`src/rtl/core_clk_pkg.sv`:
```
// Shared types and helpers for the core clock sequencer and its transfer-window arbiter.
package core_clk_pkg;

    typedef enum logic [1:0] {
        IDLE  = 2'd0,
        RUN   = 2'd1,
        GRANT = 2'd2,
        ARB   = 2'd3
    } seq_state_t;

    localparam int unsigned MIN_HALF = 1;

    // Channel-index width; a single channel still needs one bit.
    function automatic int unsigned idx_width(input int unsigned n);
        return (n <= 2) ? 1 : $clog2(n);
    endfunction

endpackage

```
`src/rtl/rr_arbiter.sv`:
```
// Combinational round-robin arbiter: one-hot grant to the first requester at or after pointer.
module rr_arbiter
    import core_clk_pkg::*;
#(
    parameter int unsigned NUM_CH = 4
) (
    input  logic [NUM_CH-1:0]                req,
    input  logic [idx_width(NUM_CH)-1:0]     pointer,
    output logic [NUM_CH-1:0]                grant
);

    localparam int unsigned IW = idx_width(NUM_CH);

    logic          found;
    logic [IW-1:0] idx;

    // Scan wraps modulo NUM_CH so a pointer at the last channel continues from channel 0.
    always_comb begin
        grant = '0;
        found = 1'b0;
        idx   = '0;
        for (int unsigned off = 0; off < NUM_CH; off++) begin
            idx = IW'((32'(pointer) + off) % NUM_CH);
            if (!found && req[idx]) begin
                grant[idx] = 1'b1;
                found      = 1'b1;
            end
        end
    end

endmodule

```
`src/rtl/core_clock_sequencer.sv`:
```
// Divided core clock generator that freezes the clock low to open round-robin,
// watchdog-guarded transfer windows for up to NUM_CH requesters.
module core_clock_sequencer
    import core_clk_pkg::*;
#(
    parameter int unsigned CNT_WIDTH    = 16,
    parameter int unsigned NUM_CH       = 4,
    parameter int unsigned DEFAULT_HALF = 2,
    parameter int unsigned MAX_GRANT    = 1024
) (
    input  logic                             clk,
    input  logic                             rst,
    input  logic                             run,
    input  logic [CNT_WIDTH-1:0]             half_period,
    input  logic [NUM_CH-1:0]                ch_req,
    input  logic [NUM_CH-1:0]                ch_done,
    input  logic                             err_clr,
    output logic                             core_clk,
    output logic                             core_rise,
    output logic                             core_fall,
    output logic [NUM_CH-1:0]                ch_grant,
    output logic                             stalled,
    output logic                             err_timeout,
    output logic [idx_width(NUM_CH)-1:0]     err_ch,
    output logic [31:0]                      rise_count
);

    localparam int unsigned              IW         = idx_width(NUM_CH);
    localparam int unsigned              WW         = $clog2(MAX_GRANT);
    localparam logic [WW-1:0]            WD_LAST    = WW'(MAX_GRANT - 1);
    localparam logic [CNT_WIDTH-1:0]     HALF_RESET = CNT_WIDTH'(DEFAULT_HALF);
    localparam logic [CNT_WIDTH-1:0]     HALF_MIN   = CNT_WIDTH'(MIN_HALF);

    seq_state_t           state;
    logic [CNT_WIDTH-1:0] phase_cnt;
    logic [CNT_WIDTH-1:0] half_active;
    logic [CNT_WIDTH-1:0] half_req;
    logic [WW-1:0]        wdog;
    logic [IW-1:0]        rr_ptr;
    logic [IW-1:0]        grant_idx;
    logic [IW-1:0]        win_idx;
    logic [IW-1:0]        next_ptr;
    logic [NUM_CH-1:0]    arb_grant;
    logic                 any_req;
    logic                 phase_end;
    logic                 done_hit;
    logic                 take_grant;

    rr_arbiter #(
        .NUM_CH (NUM_CH)
    ) u_arb (
        .req     (ch_req),
        .pointer (rr_ptr),
        .grant   (arb_grant)
    );

    assign half_req  = (half_period < HALF_MIN) ? HALF_MIN : half_period;
    assign any_req   = |ch_req;
    assign phase_end = (phase_cnt == half_active - HALF_MIN);
    assign done_hit  = |(ch_done & ch_grant);
    assign stalled   = (state == GRANT) || (state == ARB);

    // A window opens from IDLE, from ARB, or on the edge that drives core_clk low.
    assign take_grant = any_req &&
                        ((state == IDLE) || (state == ARB) ||
                         ((state == RUN) && phase_end && core_clk));

    always_comb begin
        win_idx = '0;
        for (int unsigned i = 0; i < NUM_CH; i++) begin
            if (arb_grant[i]) win_idx = IW'(i);
        end
        next_ptr = (win_idx == IW'(NUM_CH - 1)) ? '0 : win_idx + 1'b1;
    end

    always_ff @(posedge clk or posedge rst) begin
        if (rst) begin
            state       <= IDLE;
            phase_cnt   <= '0;
            half_active <= HALF_RESET;
            wdog        <= '0;
            rr_ptr      <= '0;
            grant_idx   <= '0;
            core_clk    <= 1'b0;
            core_rise   <= 1'b0;
            core_fall   <= 1'b0;
            ch_grant    <= '0;
            err_timeout <= 1'b0;
            err_ch      <= '0;
            rise_count  <= '0;
        end else begin
            core_rise <= 1'b0;
            core_fall <= 1'b0;
            if (err_clr) err_timeout <= 1'b0;

            case (state)
                IDLE: begin
                    if (!any_req && run) begin
                        state       <= RUN;
                        phase_cnt   <= '0;
                        half_active <= half_req;
                    end
                end
                RUN: begin
                    if (phase_end) begin
                        phase_cnt   <= '0;
                        core_clk    <= ~core_clk;
                        half_active <= half_req;
                        if (core_clk) begin
                            core_fall <= 1'b1;
                            if (!any_req && !run) state <= IDLE;
                        end else begin
                            core_rise  <= 1'b1;
                            rise_count <= rise_count + 32'd1;
                        end
                    end else begin
                        phase_cnt <= phase_cnt + 1'b1;
                    end
                end
                GRANT: begin
                    // Completion outranks a watchdog expiry in the same cycle.
                    if (done_hit) begin
                        state    <= ARB;
                        ch_grant <= '0;
                    end else if (wdog == WD_LAST) begin
                        state       <= ARB;
                        ch_grant    <= '0;
                        err_timeout <= 1'b1;
                        err_ch      <= grant_idx;
                    end else begin
                        wdog <= wdog + 1'b1;
                    end
                end
                ARB: begin
                    phase_cnt <= '0;
                    if (!any_req) state <= run ? RUN : IDLE;
                end
                default: state <= IDLE;
            endcase

            if (take_grant) begin
                state     <= GRANT;
                ch_grant  <= arb_grant;
                grant_idx <= win_idx;
                rr_ptr    <= next_ptr;
                wdog      <= '0;
            end
        end
    end

endmodule

```
`config.mk`:
```
export PLATFORM = asap7
export DESIGN_NAME = core_clock_sequencer
export DESIGN_NICKNAME = d
export VERILOG_FILES = /design/src/rtl/core_clk_pkg.sv /design/src/rtl/rr_arbiter.sv /design/src/rtl/core_clock_sequencer.sv
export SDC_FILE = /design/constraint.sdc
export NUM_CORES = 1
export LEC_CHECK = 0
export BUFFER_PORTS_ARGS = -buffer_cell BUFx2_ASAP7_75t_R
export CAP_MARGIN = 0
export CORE_UTILIZATION = 30
export CORNER = BC
export DETAILED_ROUTE_END_ITERATION = 10
export SYNTH_ARGS = -nofsm -noshare
export SYNTH_HDL_FRONTEND = slang
export SYNTH_SLANG_ARGS = --single-unit
```
`constraint.sdc`:
```
# times in ps, capacitances in fF
create_clock -name clk -period 490 [get_ports clk]
set_clock_uncertainty 20 [all_clocks]
set_input_delay 49 -clock clk [delete_from_list [all_inputs] [get_ports clk]]
set_output_delay 49 -clock clk [all_outputs]
set_load 2 [all_outputs]
```
# Word level (Yosys, flattened, before mapping)
# Index checks and enable logic that the tools add are counted.
# word_totals
regBits	90
input_bits	28
output_inout_bits	43
wordCells	149
# op_classes
n_addsub	8
magnitude_cmp	9
n_eq_ne	16
mux	62
bitwise_logic	6
n_reduce_logical	35
# op_table
cell	n
2-to-1 mux 16 bit	5
one-hot mux 16 bit (3 select lines)	1
2-to-1 mux 10 bit	4
adder 32 x 1 -> 32 bit (second input constant)	1
2-to-1 mux 4 bit	8
one-hot mux 16 bit (2 select lines)	1
2-to-1 mux 1 bit	23
2-to-1 mux 2 bit	11
adder 16 x 1 -> 16 bit (second input constant)	1
equality test 16 bit	1
< comparator 16 x 1 -> 1 bit (second input constant)	1
subtractor 16 x 1 -> 16 bit (second input constant)	1
logical AND 1 bit	12
< comparator 2 x 3 -> 1 bit (second input constant)	4
bitwise OR 4 bit	3
AND reduction 3 bit	4
adder 10 x 1 -> 10 bit (second input constant)	1
equality test 10 bit (second input constant)	1
!= test 3 bit (second input constant)	3
binary-select mux 1 bit (select 2 bit)	4
demux 1 bit (select 2 bit)	4
>= comparator 2 x 1 -> 1 bit (second input constant)	4
one-hot mux 2 bit (4 select lines)	1
OR reduction 4 bit	2
other kinds (17)	35

# Longest topological paths before layout
# Gate-level depths: netlist of run 1.
# depth
ltp_word	17
ltp_mapped	9
mapped_depth_nobuf	8

# Hierarchy
# From an unflattened synthesis of run 1, not the netlist that was laid out.
# unflattened
cells_unflattened	514
area_unflattened_um2	77.070
# modules_own_cells
module	instances	cells_per_inst	area_each_um2	seq_area_each_um2
core_clock_sequencer	1	492	74.839	34.117
rr_arbiter	1	22	2.231	0.000

# Worst setup path before layout of run 1
# OpenSTA, ideal clock, no wires.
# synth_path
path_type	register to register
from	register half_active[2]
to	register half_active[7]
setup_ps	14.7
arrival_time_ps	303.8
required_ps	455.3
setup_slack_ps	151.6
stages_incl_launch_ff	10
path_buffers	1
synth_period_minus_slack_ps	338.4
cell_sequence	DFFASRHQNx1 > AND3x1 > AND4x1 > AND4x1 > OA31x2 > AND5x2 > NOR2x1 > BUFx2 > NAND2x1 > OA21x2
# synth_via
elab_chain_cells	4
# synth_lines
element	line	text
from (decl)	core_clock_sequencer.sv:36	logic [CNT_WIDTH-1:0] half_active;
from (signal assigned)	core_clock_sequencer.sv:101	half_active <= half_req;
from (signal assigned)	core_clock_sequencer.sv:108	half_active <= half_req;
subtractor 16 x 1 -> 16 bit	core_clock_sequencer.sv:59	assign phase_end = (phase_cnt == half_active - HALF_MIN);
equality test 16 bit	core_clock_sequencer.sv:59	
!= test 2 bit (no line)	n/a	
AND reduction 3 bit (no line)	n/a	
# No other way between the ends.
# A chain may end at the register's enable or synchronous reset.

# Final worst setup path of run 1
# layout_path
from	register half_active[2]
to	register rise_count[9]
# layout_via
elab_chain_cells	3
# layout_lines
element	line	text
subtractor 16 x 1 -> 16 bit	core_clock_sequencer.sv:59	
equality test 16 bit	core_clock_sequencer.sv:59	
AND reduction 3 bit (no line)	n/a	
to (signal assigned)	core_clock_sequencer.sv:114	rise_count <= rise_count + 32'd1;
to (decl)	core_clock_sequencer.sv:25	output logic [31:0] rise_count
# No other way between the ends.

==> metrics.yaml, run 1 <==
detailed_routing:
  routed_via_density: 6.48
  wl_per_cell_um: 1.80
  dr_wl_m4_um: 101
  drtIter0Drc: 94
  wirelength_um: 1450
  drc: 0
  wl_m2_um: 636
  drtAntennaViolNets: 0
  wl_m3_um: 673
  dr_total_vias: 5213
  firstDrtPassIters: 4
worst_setup_path:
  r2r-start: "half_active[2]$_DFFE_PP0P_"
  reg2reg_to: "rise_count[9]$_DFFE_PP0P_"
  r2r_cells: 9
  cpMaxStageDelayCell: "DFFASRHQNx1"
  cp-endpoint: "rise_count[9]$_DFFE_PP0P_"
  r2r_slack_ps: 91
  cp.depth: 9
  cp_data_required_time_ps: 507
  crit_chain: "AND3x1 -> AND4x1 -> AND4x1 -> OA31x2 -> AND5x2 -> NAND2x1 -> BUFx3 -> OR5x1 -> XNOR2x2"
  cp_max_fo: 16
  crit_start: "half_active[2]$_DFFE_PP0P_"
  path_buf_inv: 1
  slowest_delay_ps: 56
  cp_top_family: "simple AND/OR/NAND/NOR gates"
  cpMostUsedCell: "AND4x1"
  arrival_ps: 416
  crit_path_start_kind: "register"
  critPathKind: "register to register"
  endpoint_kind: "register"
min_path:
  worst_hold_path_type: "input pin to register"
logic_synthesis:
  ys_seq_area_share_pct: 45.4
  synthAdderAreaFrac_pct: 0
  yosys.area_share.simple_pct: 25.1
  synth_cell_types: 33
  postSynthAreaPerCell_um2: 0.148
  synth_xor_area_share_pct: 11.5
  syn_area_um2: 75.1
  synth_compound_area_share_pct: 12.4
  yosysWarnings: 1
  synth_seq_cells: 90
  synth_comb_area_leader: "simple AND/OR/NAND/NOR gates"
  syn_inst: 506
grt:
  grtUsagem2_pct: 14.0
  m4_usage_pct: 1.92
  grt_pass1_vias: 4855
  busiest_layer: "M2"
  grt_max_degree: 54
  grt_first_pass_wirelength_um: 2380
  gr-usage-all-layers_pct: 5.67
  overflow: 0
  grtUsagem3_pct: 10.4
clock_network:
  h-tree-depth: 3
  cts_tree: "built"
  insertion_delay_ps: 50
  clockRootBuffer: "BUFx4"
  clk_pin_slew_worst_paths_ps: 22
  cts.sink_count: 90
  clock_path_buffers: 2
  postCtsSetupBuffers: 0
  numCtsBuffers: 9
  cts_resized: 0
place:
  dp.cells: 771
  dp_slack_ps: 95.5
  port_buffers: 70
  globalplace.congestion: 0.540
  dpl.hpwl_um: 1070
floorplan:
  num_rows: 58
  die_w_um: 17.8
  die_y_um: 17.8
  io_pins: 71
  initial_core_util_pct: 30.4
  core_area_um2: 247
  dieArea_um2: 318
final_layout:
  nets: 713
  layout_common_cells: "DFFASRHQNx1, TIEHIx1, BUFx2, INVx1, XNOR2x2"
  diodes: 0
  fillCellCount: 1189
  synthToLayoutAreaGrowth_pct: 20.5
  drive_gt1_share_pct: 32.9
  stdcell_count: 805
pwr:
  powerDensity_nw_per_um2: 8860
  ir_drop_mv: 3.20
  leakage_nw: 45.0
outcome:
  status: "finished, final reports clean"
timing:
  worstMarginPinSlew_ps: 194
  setup_viol: 0
  report.final.slew_viol_count: 0
  tns_ps: 0
  setup_ws_ps: 90.8
  fin_crit_sh_pct: 81.5
  finalCriticalPeriod_ps: 399
  maxSlewHeadroom_pct: 39.4
  grt_setup_unrepaired: "false"
  hold_violations: 0
  max_freq_mhz: 2500
job:
  drv_cap: 0
==> repair_timing <==
item,CTS,global route
hold buffers,18,1
hold endpoints to repair,17,1
endpoints found under the setup margin,0,0
==> through the flow <==
stage | hold slack, ps | utilization [%] | power, W | instance area [µm²]
after floorplan | 17.0 | - | 0.000569 | 79.0
after global placement | 18.2 | 35.1 | 0.000605 | 86.7
after detailed placement | 18.2 | 35.2 | 0.000613 | 87.0
after CTS | 0.773 | 36.6 | 0.000808 | 90.5
after global routing | 0.846 | 36.7 | 0.000835 | 90.5
final | 3.83 | 36.7 | 0.000802 | 90.5
==> worst min-delay path, stage by stage <==
cell and delay, ps:
BUFx2 10, BUFx2 13, OA21x2 16
==> layout make-up <==
cell class	count	area, µm²	share of cell area [%]
clock buffers	12	1.62	1.79
clock inverters	3	0.554	0.612
inverters	69	3.03	3.35
multi-input cells	332	36.8	40.7
flip-flops and latches	90	34.1	37.7
well taps	116	3.38	3.74
tie cells	90	3.94	4.35
repair buffers	93	7.04	7.78
==> worst min-delay path by stage <==
stage	from	end	slack, ps	depth (start not counted)
after CTS	ch_req[2]	ch_grant[2]$_DFFE_PP0P_	0.8	3
after global placement	err_timeout$_DFF_PP0_	err_timeout$_DFF_PP0_	18	1
after detailed placement	err_timeout$_DFF_PP0_	err_timeout$_DFF_PP0_	18	1
final	half_period[11]	half_active[11]$_DFFE_PP0P_	4	3
after floorplan	err_timeout$_DFF_PP0_	err_timeout$_DFF_PP0_	17	1
after global routing	half_period[11]	half_active[11]$_DFFE_PP0P_	0.8	3
==> report_power, final <==
| group | internal (W) | switching, W |
|---|---|---|
| logic | 0.000157 | 0.000151 |
| clock network | 0.0000911 | 0.000101 |
| registers | 0.000245 | 0.0000567 |
| total | 0.000493 | 0.000309 |
==> cells in the mapped netlist <==
library cell	instances	area, µm²
AND2x2	16	1.40
AND4x1	17	1.74
OA31x2	2	0.437
OR2x2	11	0.962
AND5x1	2	0.233
OR4x1	24	2.45
AO21x1	15	1.31
OA211x2	5	0.583
XOR2x2	13	2.08
OR5x1	12	1.40
AOI21x1	9	1.05
OAI22x1	4	0.583
AND3x1	25	2.19
OR5x2	1	0.131
AO22x1	2	0.262
AND5x2	1	0.292
BUFx2	13	0.948
AO221x1	1	0.146
NOR3x1	6	0.962
NAND2x1	34	2.97
OA21x2	26	2.65
DFFASRHQNx1	90	34.1
OA222x2	1	0.175
OR3x1	33	2.89
NOR2x1	12	1.05
AOI211x1	2	0.350
XNOR2x1	1	0.175
XNOR2x2	40	6.42
OR3x2	2	0.204
OAI21x1	15	1.75
INVx1	69	3.02
BUFx6f	1	0.146
TIEHIx1	1	0.0437
==> cell families (layout without fill, tap and decap cells) <==
| group | Yosys count | count (layout) |
|---|---|---|
| buffers and inverters | 83 | 177 |
| DFF | 90 | 90 |
| AOI/OAI and AO/OA | 82 | 82 |
| other | 1 | 90 |
| and+or+nand+nor | 196 | 196 |
| xor gates and xnor gates | 54 | 54 |
==> sequential cells by signal, indices dropped and copies added (netlist names) <==
name and cells:
err_ch 2, state 2, rr_ptr 2, phase_cnt 16, half_active 16, err_timeout 1, core_fall 1, wdog 10
grant_idx 2, core_rise 1, rise_count 32, ch_grant 4, core_clk 1
==> routing by layer <==
layer | vias up | share of wire [%]
M7 | - | 0
M6 | 0 | 0
M5 | 0 | 2.7
M4 | 42 | 7.0
M3 | 203 | 46
M2 | 2967 | 44
M1 | 2001 | -
(Power assumes the default switching activity.)
==> inputs of run 2 (changes only) <==
--- a/config.mk
+++ b/config.mk
@@ -5,6 +5,7 @@
 export SDC_FILE = /design/constraint.sdc
 export NUM_CORES = 1
 export LEC_CHECK = 0
+export ABC_AREA = 1
 export BUFFER_PORTS_ARGS = -buffer_cell BUFx2_ASAP7_75t_R
 export CAP_MARGIN = 0
 export CORE_UTILIZATION = 30
==> constraint.sdc (replaced) <==
# times in ps, capacitances in fF
create_clock -name clk -period 400 [get_ports clk]
set_clock_uncertainty 20 [all_clocks]
set_input_delay 40 -clock clk [delete_from_list [all_inputs] [get_ports clk]]
set_output_delay 40 -clock clk [all_outputs]
set_load 2 [all_outputs]
==> metrics.yaml, run 2 <==
worst_setup_path:
  cp_data_required_time_ps: 417  # was 507 ps
  r2r_cells: 13  # was 9
  cp_max_fo: 18  # was 16
  reg2reg_to: "ch_grant[0]$_DFFE_PP0P_"  # was rise_count[9]$_DFFE_PP0P_
  crit_path_start_kind: "register"  # unchanged
  r2r_slack_ps: 37  # was 91 ps
  r2r-start: "half_active[0]$_DFFE_PP0P_"  # was half_active[2]$_DFFE_PP0P_
  cp-endpoint: "ch_grant[0]$_DFFE_PP0P_"  # was rise_count[9]$_DFFE_PP0P_
  critPathKind: "register to register"  # unchanged
  arrival_ps: 380  # was 416 ps
  crit_start: "half_active[0]$_DFFE_PP0P_"  # was half_active[2]$_DFFE_PP0P_
  endpoint_kind: "register"  # unchanged
pwr:
  ir_drop_mv: 3.10  # was 3.20 mV
  leakage_nw: 57.4  # was 45.0 nW
  p_total_w: 0.00147  # was 0.000802 W
  powerDensity_nw_per_um2: 13200  # was 8860 nW/µm²
grt:
  grt_first_pass_wirelength_um: 2950  # was 2380 µm
  grt_max_degree: 39  # was 54
  gr-usage-all-layers_pct: 5.83  # was 5.67%
  overflow: 0  # unchanged
  grt_pass1_vias: 6009  # was 4855
final_layout:
  fillCellCount: 1570  # was 1189
  diodes: 0  # unchanged
  final_core_util_pct: 35.7  # was 36.7%
  synthToLayoutAreaGrowth_pct: 17.0  # was 20.5%
  largest_register_ff_count: 32  # unchanged
  nets: 938  # was 713
  drive_gt1_share_pct: 28.5  # was 32.9%
  reg_top3: "rise_count x32, half_active x16, phase_cnt x16"  # unchanged
  layout_common_cells: "INVx1, BUFx2, DFFASRHQNx1, TIEHIx1"  # was DFFASRHQNx1, TIEHIx1, BUFx2, INVx1, XNOR2x2
  layout_commonest_cell: "INVx1"
  regMostFlops: "rise_count"  # unchanged
floorplan:
  die_w_um: 19.8  # was 17.8 µm
  num_rows: 65  # was 58
  die_y_um: 19.8  # was 17.8 µm
  dieArea_um2: 392  # was 318 µm²
  core_area_um2: 312  # was 247 µm²
  io_pins: 71  # unchanged
  initial_core_util_pct: 30.5  # was 30.4%
logic_synthesis:
  synth_seq_cells: 90  # unchanged
  synth_compound_area_share_pct: 13.7  # was 12.4%
  syn_inst: 714  # was 506
  async_reset_ff_share_pct: 100  # unchanged
  yosys.area_share.simple_pct: 33.0  # was 25.1%
  synth_top_area_share_pct: 35.9  # was 45.4%
  yosysMostFrequentCell: "INVx1"  # was DFFASRHQNx1
  ys_seq_area_share_pct: 35.9  # was 45.4%
  syn_area_um2: 95.1  # was 75.1 µm²
  synth_xor_area_share_pct: 9.29  # was 11.5%
  synth_comb_area_leader: "simple AND/OR/NAND/NOR gates"  # unchanged
  synthAdderAreaFrac_pct: 0  # unchanged
  synth_cell_types: 39  # was 33
  yosysTopAreaCell: "DFFASRHQNx1"  # unchanged
  postSynthAreaPerCell_um2: 0.133  # was 0.148 µm²
  synthTopCellsByCount: "INVx1, DFFASRHQNx1, NAND2x1, NOR2x1, OAI21x1"  # was DFFASRHQNx1, INVx1, XNOR2x2, NAND2x1, OR3x1
  synth.area.top_cells: "DFFASRHQNx1, XOR2x2, NAND2x1, NOR2x1, OAI21x1"  # was DFFASRHQNx1, XNOR2x2, INVx1, NAND2x1, OR3x1
  yosysWarnings: 1  # unchanged
  synthFlopType: "DFFASRHQNx1"  # unchanged
timing:
  setup_viol: 0  # unchanged
  worstMarginPinSlew_ps: 150  # was 194 ps
  hold_violations: 0  # unchanged
  holdWs_ps: 1.75  # was 3.83 ps
  finalCriticalPeriod_ps: 363  # was 399 ps
  max_freq_mhz: 2760  # was 2500 MHz
  maxSlewHeadroom_pct: 53.0  # was 39.4%
  fin_crit_sh_pct: 90.7  # was 81.5%
  report.final.slew_viol_count: 0  # unchanged
  grt_setup_unrepaired: "false"  # unchanged
  tns_ps: 0  # unchanged
detailed_routing:
  wirelength_um: 1800  # was 1450 µm
  dr_total_vias: 6429  # was 5213
  drtIter0Drc: 110  # was 94
  routed_via_density: 6.15  # was 6.48
  drc: 0  # unchanged
  firstDrtPassIters: 4  # unchanged
  wl_per_cell_um: 1.72  # was 1.80 µm
  drtAntennaViolNets: 0  # unchanged
clock_network:
  clock_path_buffers: 2  # unchanged
  postCtsSetupBuffers: 0  # unchanged
  cts_resized: 0  # unchanged
  numCtsBuffers: 9  # unchanged
  cts_tree: "built"  # unchanged
  h-tree-depth: 3  # unchanged
  clk_pin_slew_worst_paths_ps: 24  # was 22 ps
  insertion_delay_ps: 52  # was 50 ps
  cts-hold-fix-buffers: 36  # was 18
  cts.sink_count: 90  # unchanged
  clockRootBuffer: "BUFx4"  # unchanged
place:
  globalplace.congestion: 0.524  # was 0.540
  port_buffers: 70  # unchanged
  dpl.hpwl_um: 1440  # was 1070 µm
min_path:
  worst_hold_path_type: "input pin to async pin"  # was input pin to register
outcome:
  status: "finished, final reports clean"  # unchanged
job:
  drv_cap: 0  # unchanged
==> run 2: cell types whose count changed after synthesis, sizes merged, moves of 33 or more <==
cell | previous run | this run
INV | 69 | 130
OAI21 | 15 | 52
OR3 | 35 | 2
NOR2 | 12 | 78
NAND2 | 34 | 93
XNOR2 | 41 | 6
XOR2 | 13 | 49
==> run 2: area by class of cell <==
class	instances	area, µm²	area share [%]
Tie cell	90	3.94	3.54
Sequential cell	90	34.1	30.7
Clock inverter	5	0.744	0.668
Clock buffer	11	1.27	1.14
Inverter	130	5.74	5.16
Multi-Input combinational cell	475	53.2	47.8
Timing Repair Buffer	114	8.49	7.63
Tap cell	130	3.79	3.41
==> run 2: layer usage <==
layer  track usage, %  vias up  routed length [µm]
M7                  0        -                   0
M6                  0        0                   0
M5               1.25        0                  38
M4               1.43       35                 139
M3               11.0      246                 840
M2               14.8     3566                 784
M1                  -     2582                   -
==> run 2: worst min path at each step <==
stage	from	endpoint	slack, ps	cells after the start
detailed placement	ch_grant[1]$_DFFE_PP0P_	ch_grant[1]$_DFFE_PP0P_	18	1
global route	half_period[9]	half_active[9]$_DFFE_PP0P_	0.3	5
CTS	half_period[0]	half_active[0]$_DFFE_PP0P_	0.9	6
global placement	rise_count[31]$_DFFE_PP0P_	rise_count[31]$_DFFE_PP0P_	18	1
floorplan	ch_grant[3]$_DFFE_PP0P_	ch_grant[3]$_DFFE_PP0P_	16	1
finish	rst	err_ch[1]$_DFFE_PP0P_	2	3
==> run 2: cell families (layout without fill, tap and decap cells) <==
logic type | after synthesis | in the layout
AOI/OAI and AO/OA | 115 | 115
buffers and inverters | 148 | 260
and+or+nand+nor | 305 | 305
xor gates and xnor gates | 55 | 55
other | 1 | 90
DFF | 90 | 90
==> run 2: worst max-delay path, cell delays in order (launching register included) <==
cell         delay [ps]
DFFASRHQNx1          61
NAND2x2              25
NOR2x2               24
NAND2x2              22
NOR2x2               16
AOI21x1              18
NAND2x1              13
NAND2x1              12
NOR3x1               15
NAND3x1              19
OAI21x1              19
NAND2x2              38
NAND2x1              27
OAI22x1              15
==> run 2: power by group <==
group | switching (W) | internal, W | leakage, nW
logic | 0.000515 | 0.000336 | 46.6
clock network | 0.000131 | 0.0000874 | 1.41
registers | 0.0000832 | 0.000316 | 9.40
==> run 2: metrics by stage <==
step	worst slack [ps]	area [µm²]	cells
finish	37.1	111	1045
detailed placement	41.4	107	993
global placement	46.5	107	993
global route	21.2	111	1045
floorplan	76.7	99.0	803
CTS	35.7	111	1045
==> inputs of run 3 (changes only) <==
--- a/config.mk
+++ b/config.mk
@@ -8,9 +8,10 @@
 export ABC_AREA = 1
 export BUFFER_PORTS_ARGS = -buffer_cell BUFx2_ASAP7_75t_R
 export CAP_MARGIN = 0
-export CORE_UTILIZATION = 30
+export CORE_UTILIZATION = 51
 export CORNER = BC
 export DETAILED_ROUTE_END_ITERATION = 10
+export PLACE_DENSITY = 0.72
 export SYNTH_ARGS = -nofsm -noshare
 export SYNTH_HDL_FRONTEND = slang
 export SYNTH_SLANG_ARGS = --single-unit
==> metrics.yaml, run 3 (synthesis gave the netlist of run 2 again) <==
outcome:
  status: "finished, final reports clean"  # unchanged
timing:
  grt_setup_unrepaired: "false"  # unchanged
  maxSlewHeadroom_pct: 42.0  # was 53.0%
  setup_viol: 0  # unchanged
  report.final.slew_viol_count: 0  # unchanged
  hold_violations: 0  # unchanged
  worstMarginPinSlew_ps: 186  # was 150 ps
  tns_ps: 0  # unchanged
  finalCriticalPeriod_ps: 363  # about the same
  max_freq_mhz: 2750  # was 2760 MHz
  fin_crit_sh_pct: 90.9  # was 90.7%
clock_network:
  postCtsSetupBuffers: 0  # unchanged
  clock_path_buffers: 2  # unchanged
  numCtsBuffers: 9  # unchanged
  clockRootBuffer: "BUFx4"  # unchanged
  h-tree-depth: 3  # unchanged
  cts_tree: "built"  # unchanged
  cts-hold-fix-buffers: 35  # was 36
  insertion_delay_ps: 50  # was 52 ps
  clk_pin_slew_worst_paths_ps: 23  # was 24 ps
  cts_resized: 0  # unchanged
  cts.sink_count: 90  # unchanged
worst_setup_path:
  r2r_cells: 12  # was 13
  reg2reg_to: "ch_grant[0]$_DFFE_PP0P_"  # unchanged
  critPathKind: "register to register"  # unchanged
  r2r-start: "half_active[0]$_DFFE_PP0P_"  # unchanged
  cp_max_fo: 18  # unchanged
  arrival_ps: 380  # about the same
  cpMostUsedCell: "NAND2x2"
  path_buf_inv: 0  # unchanged
  endpoint_kind: "register"  # unchanged
  crit_path_start_kind: "register"  # unchanged
  cpMaxStageDelayCell: "DFFASRHQNx1"  # unchanged
  cp_data_required_time_ps: 416  # was 417 ps
  crit_chain: "NAND2x2 -> NOR2x2 -> NAND2x2 -> NOR2x1 -> NAND2x1 -> AND3x1 -> NOR3x1 -> NAND3x1 -> OAI21x1 -> NAND2x2 -> NAND2x1 -> OAI22x1"  # was NAND2x2 -> NOR2x2 -> NAND2x2 -> NOR2x2 -> AOI21x1 -> NAND2x1 -> NAND2x1 -> NOR3x1 -> NAND3x1 -> OAI21x1 -> NAND2x2 -> NAND2x1 -> OAI22x1
  cp_top_family: "simple AND/OR/NAND/NOR gates"  # unchanged
  slowest_delay_ps: 62  # was 61 ps
  r2r_slack_ps: 37  # about the same
pwr:
  leakage_nw: 57.7  # was 57.4 nW
  swShare_pct: 49.1  # was 49.7%
  p_total_w: 0.00148  # was 0.00147 W
  netSwitchingPower_w: 0.000726  # was 0.000729 W
  clkPwrFrac_pct: 15.3  # was 14.9%
  p_int_w: 0.000752  # was 0.000739 W
  comb_power_share_pct: 57.7  # was 58.0%
  powerDensity_nw_per_um2: 13400  # was 13200 nW/µm²
  ir_drop_mv: 3.24  # was 3.10 mV
  pwr-share-seq_pct: 27.1  # was 27.2%
final_layout:
  regMostFlops: "rise_count"  # unchanged
  drive_gt1_share_pct: 28.6  # was 28.5%
  largest_register_ff_count: 32  # unchanged
  reg_top3: "rise_count x32, half_active x16, phase_cnt x16"  # unchanged
  ff_latch_area_um2: 34.1  # unchanged
  synthToLayoutAreaGrowth_pct: 16.4  # was 17.0%
  layout_common_cells: "INVx1, BUFx2, DFFASRHQNx1, TIEHIx1"  # unchanged
  nets: 939  # was 938
  final_area_um2: 111  # about the same
  layout_commonest_cell: "INVx1"  # unchanged
  fillCellCount: 1023  # was 1570
  diodes: 0  # unchanged
  multiInputGateArea_um2: 53.2  # unchanged
grt:
  grtUsagem2_pct: 21.0  # was 14.8%
  grtUsagem3_pct: 17.2  # was 11.0%
  overflow: 0  # unchanged
  grt_first_pass_wirelength_um: 2830  # was 2950 µm
  gr-usage-all-layers_pct: 8.72  # was 5.83%
  m4_usage_pct: 1.98  # was 1.43%
  busiest_layer: "M2"  # unchanged
  grt_pass1_vias: 5983  # was 6009
  grt_max_degree: 50  # was 39
min_path:
  worst_hold_path_type: "input pin to register"  # was input pin to async pin
  whs_path_depth: 5
  hp-start: "half_period[4]"
  holdPathEnd: "half_active[4]$_DFFE_PP0P_"
detailed_routing:
  wirelength_um: 1680  # was 1800 µm
  wl_per_cell_um: 1.65  # was 1.72 µm
  wl_m3_um: 811  # was 840 µm
  dr_total_vias: 6422  # was 6429
  dr_wl_m4_um: 111  # was 139 µm
  wl_m2_um: 699  # was 784 µm
  drc: 0  # unchanged
  drtIter0Drc: 139  # was 110
  firstDrtPassIters: 4  # unchanged
  drtAntennaViolNets: 0  # unchanged
  routed_via_density: 6.32  # was 6.15
floorplan:
  io_pins: 71  # unchanged
  die_w_um: 15.7  # was 19.8 µm
  core_area_um2: 184  # was 312 µm²
  dieArea_um2: 245  # was 392 µm²
  num_rows: 50  # was 65
  initial_core_util_pct: 51.8  # was 30.5%
  die_y_um: 15.7  # was 19.8 µm
place:
  dpl.hpwl_um: 1340  # was 1440 µm
  globalplace.congestion: 0.592  # was 0.524
  port_buffers: 70  # unchanged
  placed_cell_area_um2: 106  # was 107 µm²
job:
  drv_cap: 0  # unchanged
==> run 3: cell count changes in the layout (fill, tap and decap cells not counted), sizes merged <==
| cell | change |
|---|---|
| BUF | +1 |
==> run 3: power by group through the flow <==
stage | Combinational (W) | Sequential [W] | Clock [W]
finish | 0.000853 | 0.000400 | 0.000226
global route | 0.000899 | 0.000406 | 0.000239
CTS | 0.000857 | 0.000400 | 0.000230
detailed placement | 0.000848 | 0.000408 | 0
global placement | 0.000844 | 0.000407 | 0
floorplan | 0.000809 | 0.000383 | 0
==> run 3: worst max path at each step <==
stage,slack (ps),depth (start not counted),to,startpoint
after global placement,47,12,ch_grant[0]$_DFFE_PP0P_,half_active[0]$_DFFE_PP0P_
after CTS,36,12,ch_grant[0]$_DFFE_PP0P_,half_active[0]$_DFFE_PP0P_
after floorplan,77,12,rise_count[2]$_DFFE_PP0P_,half_active[0]$_DFFE_PP0P_
after global routing,20,12,ch_grant[0]$_DFFE_PP0P_,half_active[0]$_DFFE_PP0P_
final,37,12,ch_grant[0]$_DFFE_PP0P_,half_active[0]$_DFFE_PP0P_
after detailed placement,40,12,ch_grant[0]$_DFFE_PP0P_,half_active[0]$_DFFE_PP0P_
==> run 3: area by class of cell <==
cell class | instances | share of cell area (%)
Clock buffer | 11 | 1.25
Clock inverter | 5 | 0.646
Inverter | 130 | 5.19
Multi-Input combinational cell | 475 | 48.1
Sequential cell | 90 | 30.8
Tap cell | 100 | 2.64
Tie cell | 90 | 3.56
Timing Repair Buffer | 115 | 7.80
==> run 3: metrics by stage <==
step                      hold slack (ps)  cells  util, %  worst slack [ps]
final                                6.08   1016     60.2              36.6
after detailed placement             18.3    964     57.7              39.9
after CTS                            2.95   1015     60.2              36.4
after global routing                 4.06   1016     60.2              20.2
after global placement               18.0    964     57.7              47.0
after floorplan                      16.2    803        -              76.7
==> run 3: worst reg2reg max path: cells and delay by family (launching register included) <==
| kind | cells | stage delay (ps) |
|---|---|---|
| AOI/OAI and AO/OA | 2 | 35 |
| DFF | 1 | 62 |
| and+or+nand+nor | 10 | 235 |
==> run 3: per-layer routing <==
| layer | share of wire (%) | up-vias |
|---|---|---|
| M3 | 48 | 241 |
| M1 | - | 2584 |
| M7 | 0 | - |
| M5 | 3.2 | 0 |
| M2 | 42 | 3552 |
| M6 | 0 | 0 |
| M4 | 6.6 | 45 |
